`src/rtl/gray2binary_seq.sv`:
```
`default_nettype none
// ============================================================================
// Module      : gray2binary_seq
// Description : Bit-serial Gray-to-binary decoder. It decodes one bit per
//               clock, MSB first, with a running XOR
//               (b[i] = b[i+1] ^ g[i], b[DW] = 0).
//               It uses a valid/ready handshake on both the input and the
//               output side.
//               Accept edge E0 -> out_valid is high from edge E0+DW.
//               With out_ready held high, one word completes every DW+2
//               cycles.
// Ports       : clk       - system clock, rising edge
//               rst_n     - synchronous active-low reset
//               in_valid  - in_gray is valid
//               in_ready  - block can accept a word (IDLE only)
//               in_gray   - Gray-coded input word [DW-1:0]
//               out_valid - out_bin holds a decoded result (DONE)
//               out_ready - downstream accepts the result
//               out_bin   - decoded binary word [DW-1:0]
//               busy      - high in BUSY or DONE
//               err       - sequence-check flag (GRAY2BIN_SEQCHK_EN only)
// Options     : `define GRAY2BIN_SEQCHK_EN adds the err port. err is set
//               when consecutive accepted words differ in more than one bit.
// Parameters  : DW - data width, 2..32 (default 4)
// Revision    : 1.0 - initial release
// ============================================================================
module gray2binary_seq #(
    parameter int DW = 4
) (
    input  logic          clk,
    input  logic          rst_n,
    input  logic          in_valid,
    output logic          in_ready,
    input  logic [DW-1:0] in_gray,
    output logic          out_valid,
    input  logic          out_ready,
    output logic [DW-1:0] out_bin,
    output logic          busy
`ifdef GRAY2BIN_SEQCHK_EN
    ,
    output logic          err
`endif
);

    localparam int CW = (DW > 1) ? $clog2(DW) : 1;

    localparam logic [1:0] S_IDLE = 2'd0;
    localparam logic [1:0] S_BUSY = 2'd1;
    localparam logic [1:0] S_DONE = 2'd2;

    logic [1:0]    r_state;
    logic [1:0]    w_next_state;
    logic [DW-1:0] r_gray;
    logic [DW-1:0] r_work;
    logic [DW-1:0] r_out_bin;
    logic [DW-1:0] w_work_next;
    logic [CW-1:0] r_cnt;
    logic          r_prev;
    logic          w_bit;
    logic          w_accept;
    logic          w_out_hs;

    assign w_accept = in_valid & in_ready;
    assign w_out_hs = out_valid & out_ready;

    // State register
    always_ff @(posedge clk) begin
        if (!rst_n) begin
            r_state <= S_IDLE;
        end else begin
            r_state <= w_next_state;
        end
    end

    // Next-state logic
    always_comb begin
        w_next_state = r_state;
        case (r_state)
            S_IDLE:  if (w_accept)        w_next_state = S_BUSY;
            S_BUSY:  if (r_cnt == '0)     w_next_state = S_DONE;
            S_DONE:  if (w_out_hs)        w_next_state = S_IDLE;
            default:                      w_next_state = S_IDLE;
        endcase
    end

    // Output logic
    always_comb begin
        in_ready  = (r_state == S_IDLE);
        out_valid = (r_state == S_DONE);
        busy      = (r_state == S_BUSY) || (r_state == S_DONE);
    end

    // Current decoded bit, and the working word with that bit written in.
    // This lets the final step load out_bin in the same cycle that it
    // writes bit 0.
    always_comb begin
        w_bit            = r_prev ^ r_gray[r_cnt];
        w_work_next      = r_work;
        w_work_next[r_cnt] = w_bit;
    end

    // Datapath
    always_ff @(posedge clk) begin
        if (!rst_n) begin
            r_gray    <= '0;
            r_work    <= '0;
            r_out_bin <= '0;
            r_cnt     <= '0;
            r_prev    <= 1'b0;
        end else if (w_accept) begin
            r_gray <= in_gray;
            r_work <= '0;
            r_cnt  <= CW'(DW - 1);
            r_prev <= 1'b0;
        end else if (r_state == S_BUSY) begin
            r_work <= w_work_next;
            r_prev <= w_bit;
            r_cnt  <= r_cnt - CW'(1);
            if (r_cnt == '0) begin
                r_out_bin <= w_work_next;
            end
        end
    end

    assign out_bin = r_out_bin;

`ifdef GRAY2BIN_SEQCHK_EN
    logic [DW-1:0] r_last_gray;
    logic [DW-1:0] w_diff;
    logic [5:0]    w_dist;
    logic          r_seen;
    logic          r_err;

    // Hamming distance to the previously accepted word
    always_comb begin
        w_diff = in_gray ^ r_last_gray;
        w_dist = '0;
        for (int i = 0; i < DW; i++) begin
            w_dist = w_dist + {5'd0, w_diff[i]};
        end
    end

    always_ff @(posedge clk) begin
        if (!rst_n) begin
            r_last_gray <= '0;
            r_seen      <= 1'b0;
            r_err       <= 1'b0;
        end else if (w_accept) begin
            r_last_gray <= in_gray;
            r_seen      <= 1'b1;
            // The first word has no predecessor, so it never flags.
            r_err       <= r_seen && (w_dist > 6'd1);
        end
    end

    assign err = r_err & out_valid;
`endif

endmodule
`default_nettype wire

```
`config.mk`:
```
export PLATFORM = asap7
export DESIGN_NAME = gray2binary_seq
export DESIGN_NICKNAME = d
export VERILOG_FILES = /design/src/rtl/gray2binary_seq.sv
export SDC_FILE = /design/constraint.sdc
export NUM_CORES = 1
export LEC_CHECK = 0
export BUFFER_PORTS_ARGS = -buffer_cell BUFx2_ASAP7_75t_R
export CAP_MARGIN = 20
export CORE_MARGIN = 1.5
export CORE_UTILIZATION = 59
export CORNER = BC
export CTS_CLUSTER_DIAMETER = 5
export DETAILED_ROUTE_END_ITERATION = 12
export GPL_TIMING_DRIVEN = 1
export PLACE_DENSITY = 0.84
export SLEW_MARGIN = 30
export SYNTH_ARGS = -nofsm -noshare
export SYNTH_HDL_FRONTEND = slang
export SYNTH_SLANG_ARGS = --single-unit
```
`constraint.sdc`:
```
# times in ps, capacitances in fF
create_clock -name clk -period 380 [get_ports clk]
set_input_delay 57 -clock clk [delete_from_list [all_inputs] [get_ports clk]]
set_output_delay 57 -clock clk [all_outputs]
set_load 2 [all_outputs]
```
# [Word level (Yosys, flattened, before mapping)]
# Cells that the tools add are included.
[totals] register_bits=17 latchBits=0 input_bits=8 ram_bits=0 output_inout_bits=7 memories=0 romBits=0 elab_cells=38
[op_classes] addsub=1 multipliers=0 reduce_logical=8 n_bitwise=5 order_cmp=2 n_eq_ne=5 n_div=0 shift=0 muxes=11
[op_table] op="2-bit 2-to-1 mux" n=5
[op_table] op="2-bit by 1-bit inequality test with 1-bit output (second input constant)" n=3
[op_table] op="2-bit one-hot mux with 3 select lines" n=1
[op_table] op="3-bit AND reduction" n=2
[op_table] op="4-bit bitwise mux" n=1
[op_table] op="2-bit zero test" n=2
[op_table] op="2-bit by 3-bit < comparator with 1-bit output (second input constant)" n=1
[op_table] op="1-bit bitwise AND" n=2
[op_table] op="1-bit binary-select mux with 2-bit select" n=1
[op_table] op="1-bit demux with 2-bit select" n=1
[op_table] op="2-bit by 1-bit == test with 1-bit output (second input constant)" n=1
[op_table] op="2-bit == test (second input constant)" n=1
[op_table] op="2-bit by 1-bit greater-or-equal comparator with 1-bit output (second input constant)" n=1
[op_table] op="1-bit 2-to-1 mux" n=2
[op_table] op="1-bit inverter" n=2
[op_table] op="2-bit nonzero test" n=1
[op_table] op="2-bit OR reduction" n=1
[op_table] op="2-bit by 1-bit subtractor with 2-bit output (second input constant)" n=1
[op_table] op="1-bit logical AND" n=1
[op_table] op="1-bit logical OR" n=1
[op_table] op="1-bit XOR" n=1

# [Longest topological paths before layout]
# Gate-level depths: netlist of run 1.
[depth] ltp_word=5 mapped_depth=6 ltp_nobuf=4

# [Worst setup path after synthesis of run 1]
# No wires, ideal clock.
[synth_path] path_type="reg2out" start="register r_state[1]" end="output port busy" t_arrival_ps=116.4 stages_incl_launch_ff=5 n_path_buf=0 required_ps=323.0 path_slack_ps=206.6 cell_sequence="DFFHQNx1 -> INVx1 -> NAND2x1 -> INVx1 -> OR2x2"
[synth_between] elab_chain_cells=2 word_cells_on_any_way=3 classes_between="2 x eq/ne; 1 x reduce/logical"
[synth_rtl] item="start: declaration" line="51" rtl="logic [1:0] r_state;"
[synth_rtl] item="start signal: assignment" line="71" rtl="r_state <= w_next_state;"
[synth_rtl] item="2-bit == test"
[synth_rtl] item="named net out_valid" line="35" rtl="output logic out_valid,"
[synth_rtl] item="1-bit logical OR" line="90" rtl="busy = (r_state == S_BUSY) || (r_state == S_DONE);"
[synth_rtl] item="end: declaration" line="38" rtl="output logic busy"
# The timed path passes the listed nets, and every way through them passes these cells.

# [Worst setup path after layout of run 1]
[layout_path] start="register r_state[1]" end="output port busy"
[layout_between] elab_chain_cells=2 word_cells_on_any_way=3 classes_between="2 x eq/ne; 1 x reduce/logical"
[layout_rtl] item="2-bit by 1-bit == test with 1-bit output or 2-bit == test (tied branches)" line="90"
[layout_rtl] item="1-bit logical OR (*)" line="90"
# Mark *: on every way between the ends. The rest lies on a longest branch, timed or not.

==> impl_metrics.csv, run 1 <==
group,metric,value,unit
placement,numPortBuffers,14,
detailed_routing,drc,0,
sta,worst_slew_pin_slew,73.26,ps
cts,cts.repair.resized,0,
finish,drive_above_1_share,49.52,%
global_route,grt_pass1_vias,785,
logic_synthesis,ys_ff_latch,16,
logic_synthesis,synth_most_common_cell,"DFFHQNx1",
sta,whs,42.39,ps
sta,slew_violations,0,
finish,antenna_cells,0,
sta,tns,0,ps
sta,grt_setup_unrepaired,"no",
sta,finalCriticalPeriod,226.2,ps
cts,cts-buffers-inserted,3,
detailed_routing,drt-total-wl,193,um
flow_run,drv_cap,0,
floorplan,core,19.36,um2
logic_synthesis,synthDistinctLibCells,22,
worst_setup_path,path_buf_inv,3,
cts,clock_latency,32,ps
placement,hpwl,147.8,um
finish,regArea,4.666,um2
sta,fin_crit_sh,59.53,%
global_route,grt_first_pass_wirelength,334,um
placement,gp_congestion,0.4887,
floorplan,ios,15,
logic_synthesis,yosys.area.top_type_share,38.60,%
detailed_routing,wire_per_inst,1.409,um
worst_setup_path,max_stage_delay,56,ps
hold_path,hp-class,"in2reg",
logic_synthesis,yosys_warnings,1,
sta,setup_viol,0,
finish,nets,114,
cts,cts.sinks,16,
logic_synthesis,yosysSeqAreaShare,38.60,%
logic_synthesis,async_flop_share,0,%
cts,cts_tree,"done",
floorplan,fp-row-count,16,
finish,final_cells,137,
cts,clk_pin_slew_worst_paths,22,ps
global_route,grt_max_degree,16,
cts,holdBufCountCts,0,
worst_setup_path,path_class,"reg2out",
detailed_routing,vias_per_cell,5.832,
sta,max_freq,4421,MHz
logic_synthesis,avgSynthCellArea,0.1314,um2
worst_setup_path,cp_common_cell,"INVx1",
worst_setup_path,critical-path-top-delay-family,"flip-flops",
worst_setup_path,crit_slowest_cell,"DFFHQNx1",
outcome,status,"complete, no violations",
floorplan,fp.dieW,7.526,um
power_and_ir_drop,ir_worst_vdd,3.548,mV
detailed_routing,num_vias,799,
finish,nFillCells,99,
global_route,grtUsageTotal,4.412,%
cts,cts_max_path_buffers,2,
logic_synthesis,syn_area,12.09,um2
floorplan,fp.dieH,7.526,um
finish,final_core_util,71.01,%
detailed_routing,dr.pass1.iters,2,
finish,syn_to_final_growth,13.75,%
finish,multiInputGateArea,6.240,um2
floorplan,initial_utilization,62.43,%
worst_setup_path,start_kind,"register",
finish,finalInstanceArea,13.75,um2
global_route,grt.overflow.total,0,
placement,dpl.cell_count,133,
logic_synthesis,synth_flop_cell,"DFFHQNx1",
logic_synthesis,netlist_top_cells_area,"DFFHQNx1 39%, OA211x2 14%, NAND2x1 8.0%",
placement,placed_cell_area,13.41,um2
detailed_routing,postRouteAntennaNets,0,
power_and_ir_drop,power_density,11560,nW/um2
cts,cts_setup_buffers,0,
logic_synthesis,yosys-top-cells-count,"16 x DFFHQNx1, 14 x OA211x2, 11 x INVx1, 11 x NAND2x1, 6 x OA21x2",
worst_setup_path,endpoint_kind,"output port",
power_and_ir_drop,p_leak,8.799,nW
cts,htree_levels,1,
sta,hold_violations,0,
logic_synthesis,synthesis.nets,100,
logic_synthesis,synthCells,92,
floorplan,dieArea,56.64,um2
detailed_routing,drtIter0Drc,12,
sta,fin_skew,2.340,ps
cts,cts-root-buf,"BUFx2",
worst_setup_path,required,323,ps
worst_setup_path,arrival,169,ps
worst_setup_path,critPathMaxFanout,7,
worst_setup_path,worstPathCellList,"INVx1 > NAND2x1 > INVx1 > OR2x2 > BUFx2",
sta,relSlewSlack,77.10,%
logic_synthesis,synth_top_area_cell,"DFFHQNx1",
-- worst paths after layout --
check                           startpoint          to  slack (ps)  cells after the start
worst min register to register  out_bin[2]  out_bin[2]          52                      2
worst max register to register  r_state[0]      r_prev         216                      4
worst max-delay path            r_state[1]        busy         154                      5
worst min-delay path            in_gray[0]   r_gray[0]          42                      2
-- where the power goes --
group | total (mW) | leakage (nW) | switching (mW) | internal, mW
clock | 0.0379 | 0.217 | 0.0209 | 0.0170
sequential | 0.0795 | 2.60 | 0.00805 | 0.0714
combinational | 0.0415 | 5.98 | 0.0185 | 0.0230
total | 0.159 | 8.80 | 0.0475 | 0.111
-- cells in the final DEF (no fill, tap or decap), drive strengths merged --
master  count
OR4         3
OA21        6
OA211      14
AND4        1
XOR2        2
AND3        4
NAND3       1
XNOR2       2
NOR2        3
AO21        1
INV        12
NAND2      11
AND2        5
BUF        18
AOI21       1
DFFHQN     16
OAI21       2
OR2         3
-- registers in the layout, summed over array words and instances (netlist names) --
signal / cells
r_state: 2
r_cnt: 2
r_work: 3
r_prev: 1
out_bin: 4
r_gray: 4
-- kinds of logic after synthesis --
kind of cell	share of synthesized area [%]
AO/OA/AOI/OAI	22.32
XOR/XNOR	5.308
buffers and inverters	9.771
flip-flops	38.60
AND/OR/NAND/NOR	24.00
-- metal layers --
layer	up-vias	wire [um]	track usage (%)
M7	-	0	0
M6	0	0	0
M5	0	5	1.241
M4	11	21	2.297
M1	335	-	-
M2	410	72	9.022
M3	43	94	8.923
-- cell type report --
class / count / share of cell area, %
inverters: 12 / 4.030
clock buffers: 4 / 2.439
well taps: 32 / 6.787
multi-input cells: 59 / 45.39
flip-flops and latches: 16 / 33.93
repair buffers: 14 / 7.423
-- stage by stage --
step                      power (mW)  setup WS (ps)
after floorplan               0.1201          206.6
after global placement        0.1229          196.9
after detailed placement      0.1236          192.8
after CTS                     0.1595          154.7
after global routing          0.1641          147.6
final                         0.1589          153.8
Power figures use the tool's default switching activity.
==> run 2: changes to the inputs <==
--- a/config.mk
+++ b/config.mk
@@ -8,12 +8,12 @@
 export BUFFER_PORTS_ARGS = -buffer_cell BUFx2_ASAP7_75t_R
 export CAP_MARGIN = 20
 export CORE_MARGIN = 1.5
-export CORE_UTILIZATION = 59
+export CORE_UTILIZATION = 55
 export CORNER = BC
 export CTS_CLUSTER_DIAMETER = 5
 export DETAILED_ROUTE_END_ITERATION = 12
 export GPL_TIMING_DRIVEN = 1
-export PLACE_DENSITY = 0.84
+export PLACE_DENSITY = 0.79
 export SLEW_MARGIN = 30
 export SYNTH_ARGS = -nofsm -noshare
 export SYNTH_HDL_FRONTEND = slang
==> constraint.sdc (replaced) <==
# times in ps, capacitances in fF
create_clock -name clk -period 220 [get_ports clk]
set_input_delay 33 -clock clk [delete_from_list [all_inputs] [get_ports clk]]
set_output_delay 33 -clock clk [all_outputs]
set_load 2 [all_outputs]
==> impl_metrics.csv, run 2 (same netlist as run 1, synthesis figures left out) <==
group,metric,value,unit
outcome,status,"complete, no violations",
cts,cts-buffers-inserted,3,
power_and_ir_drop,power_density,19880,nW/um2
global_route,grt.overflow.total,0,
hold_path,hold_depth,2,
detailed_routing,num_vias,800,
sta,relSlewSlack,77.05,%
placement,hpwl,140.6,um
floorplan,core,20.06,um2
sta,slew_violations,0,
power_and_ir_drop,p_sw,0.08080,mW
cts,cts_setup_buffers,0,
placement,gp_congestion,0.4831,
cts,holdBufCountCts,0,
power_and_ir_drop,clockPowerShare,23.7,%
global_route,grt_pass1_vias,786,
sta,finalCriticalPeriod,200.6,ps
floorplan,fp.dieW,7.687,um
sta,hold_violations,0,
cts,cts_max_path_buffers,2,
power_and_ir_drop,p_int,0.1925,mW
detailed_routing,drc,0,
cts,cts-root-buf,"BUFx2",
sta,fin_crit_sh,91.20,%
cts,cts_tree,"done",
detailed_routing,drt-total-wl,184,um
worst_setup_path,required,187,ps
finish,regArea,4.666,um2
sta,grt_setup_unrepaired,"no",
detailed_routing,wl_m4,16,um
floorplan,fp.dieH,7.687,um
hold_path,hp-class,"in2reg",
power_and_ir_drop,ir_worst_vdd,6.626,mV
sta,setup_viol,0,
sta,tns,0,ps
finish,nFillCells,109,
global_route,grt_max_degree,16,
detailed_routing,postRouteAntennaNets,0,
finish,antenna_cells,0,
flow_run,drv_cap,0,
detailed_routing,drtIter0Drc,17,
detailed_routing,dr.pass1.iters,2,
power_and_ir_drop,p_sw_share,29.56,%
power_and_ir_drop,p_seq_share,50.2,%
floorplan,fp-row-count,16,
cts,htree_levels,1,
power_and_ir_drop,p_comb_share,26.1,%
worst_setup_path,arrival,168,ps
floorplan,ios,15,
worst_setup_path,endpoint_kind,"output port",
sta,fin_skew,2.031,ps
floorplan,dieArea,59.09,um2
global_route,grt_first_pass_wirelength,317,um
placement,numPortBuffers,14,
worst_setup_path,reg2reg_depth,4,
floorplan,initial_utilization,60.25,%
detailed_routing,wire_per_inst,1.343,um
cts,cts.repair.resized,0,
finish,nets,114,
detailed_routing,route.layer.m2.wl,76,um
worst_setup_path,critPathMaxFanout,7,
finish,final_cell_mix,"17 x BUFx2, 16 x DFFHQNx1, 14 x OA211x2",
sta,max_freq,4984,MHz
cts,clock_latency,32,ps
power_and_ir_drop,p_leak,8.799,nW
cts,cts.sinks,16,
finish,multiInputGateArea,6.240,um2
finish,final_core_util,68.53,%
sta,worst_slew_pin_slew,73.43,ps
cts,clk_pin_slew_worst_paths,21,ps
worst_setup_path,path_class,"reg2out",
global_route,grtUsageTotal,4.147,%
finish,drive_above_1_share,49.52,%
finish,final_common_cell,"BUFx2",
detailed_routing,wl_m3,83,um
finish,syn_to_final_growth,13.75,%
worst_setup_path,start_kind,"register",
detailed_routing,vias_per_cell,5.839,
## run 2: cell counts in the layout (fill, tap and decap cells not counted)
No cell type changed its count.
## run 2: area by class of cell
| type | instances | area share, % |
|---|---|---|
| Multi-Input combinational cell | 59 | 45.39 |
| Sequential cell | 16 | 33.93 |
| Timing Repair Buffer | 14 | 7.423 |
| Tap cell | 32 | 6.787 |
| Inverter | 12 | 4.030 |
| Clock buffer | 4 | 2.439 |
## run 2: per-stage QoR
step           power, mW  cell area (um2)  setup slack (ps)  hold slack [ps]  instances
2_1_floorplan     0.2075            12.09             70.61            44.08         92
3_3_place_gp      0.2122            13.41             55.07            51.37        133
3_5_place_dp      0.2130            13.41             53.63            51.47        133
4_1_cts           0.2748            13.75             19.63            18.39        137
5_1_grt           0.2820            13.75             13.00            17.51        137
6_report          0.2733            13.75             19.36            18.89        137
## run 2: critical path: stages (launching register included)
cell      delay [ps]
DFFHQNx1          55
INVx1             20
NAND2x1           18
INVx1             10
OR2x2             17
BUFx2             15
## run 2: power by group through the flow
| stage | sequential [mW] | clock (mW) | combinational, mW |
|---|---|---|---|
| 6_report | 0.137 | 0.0647 | 0.0714 |
| 5_1_grt | 0.138 | 0.0691 | 0.0750 |
| 4_1_cts | 0.137 | 0.0658 | 0.0718 |
| 3_5_place_dp | 0.141 | 0 | 0.0715 |
| 3_3_place_gp | 0.141 | 0 | 0.0710 |
| 2_1_floorplan | 0.134 | 0 | 0.0731 |
## run 2: worst paths after layout
| kind | start | end | slack (ps) |
|---|---|---|---|
| setup / recovery | r_state[1] | busy | 19 |
| hold / removal | in_gray[0] | r_gray[0] | 19 |
| setup reg to reg | r_state[0] | r_prev | 55 |
| hold reg to reg | out_bin[1] | out_bin[1] | 52 |
## run 2: per-layer routing
| layer | global-route usage [%] | vias up | part of all wire (%) |
|---|---|---|---|
| M1 | - | 335 | - |
| M2 | 8.910 | 430 | 41 |
| M3 | 7.635 | 26 | 45 |
| M4 | 2.188 | 9 | 8.7 |
| M5 | 1.578 | 0 | 3.3 |
| M6 | 0 | 0 | 0 |
| M7 | 0 | - | 0 |
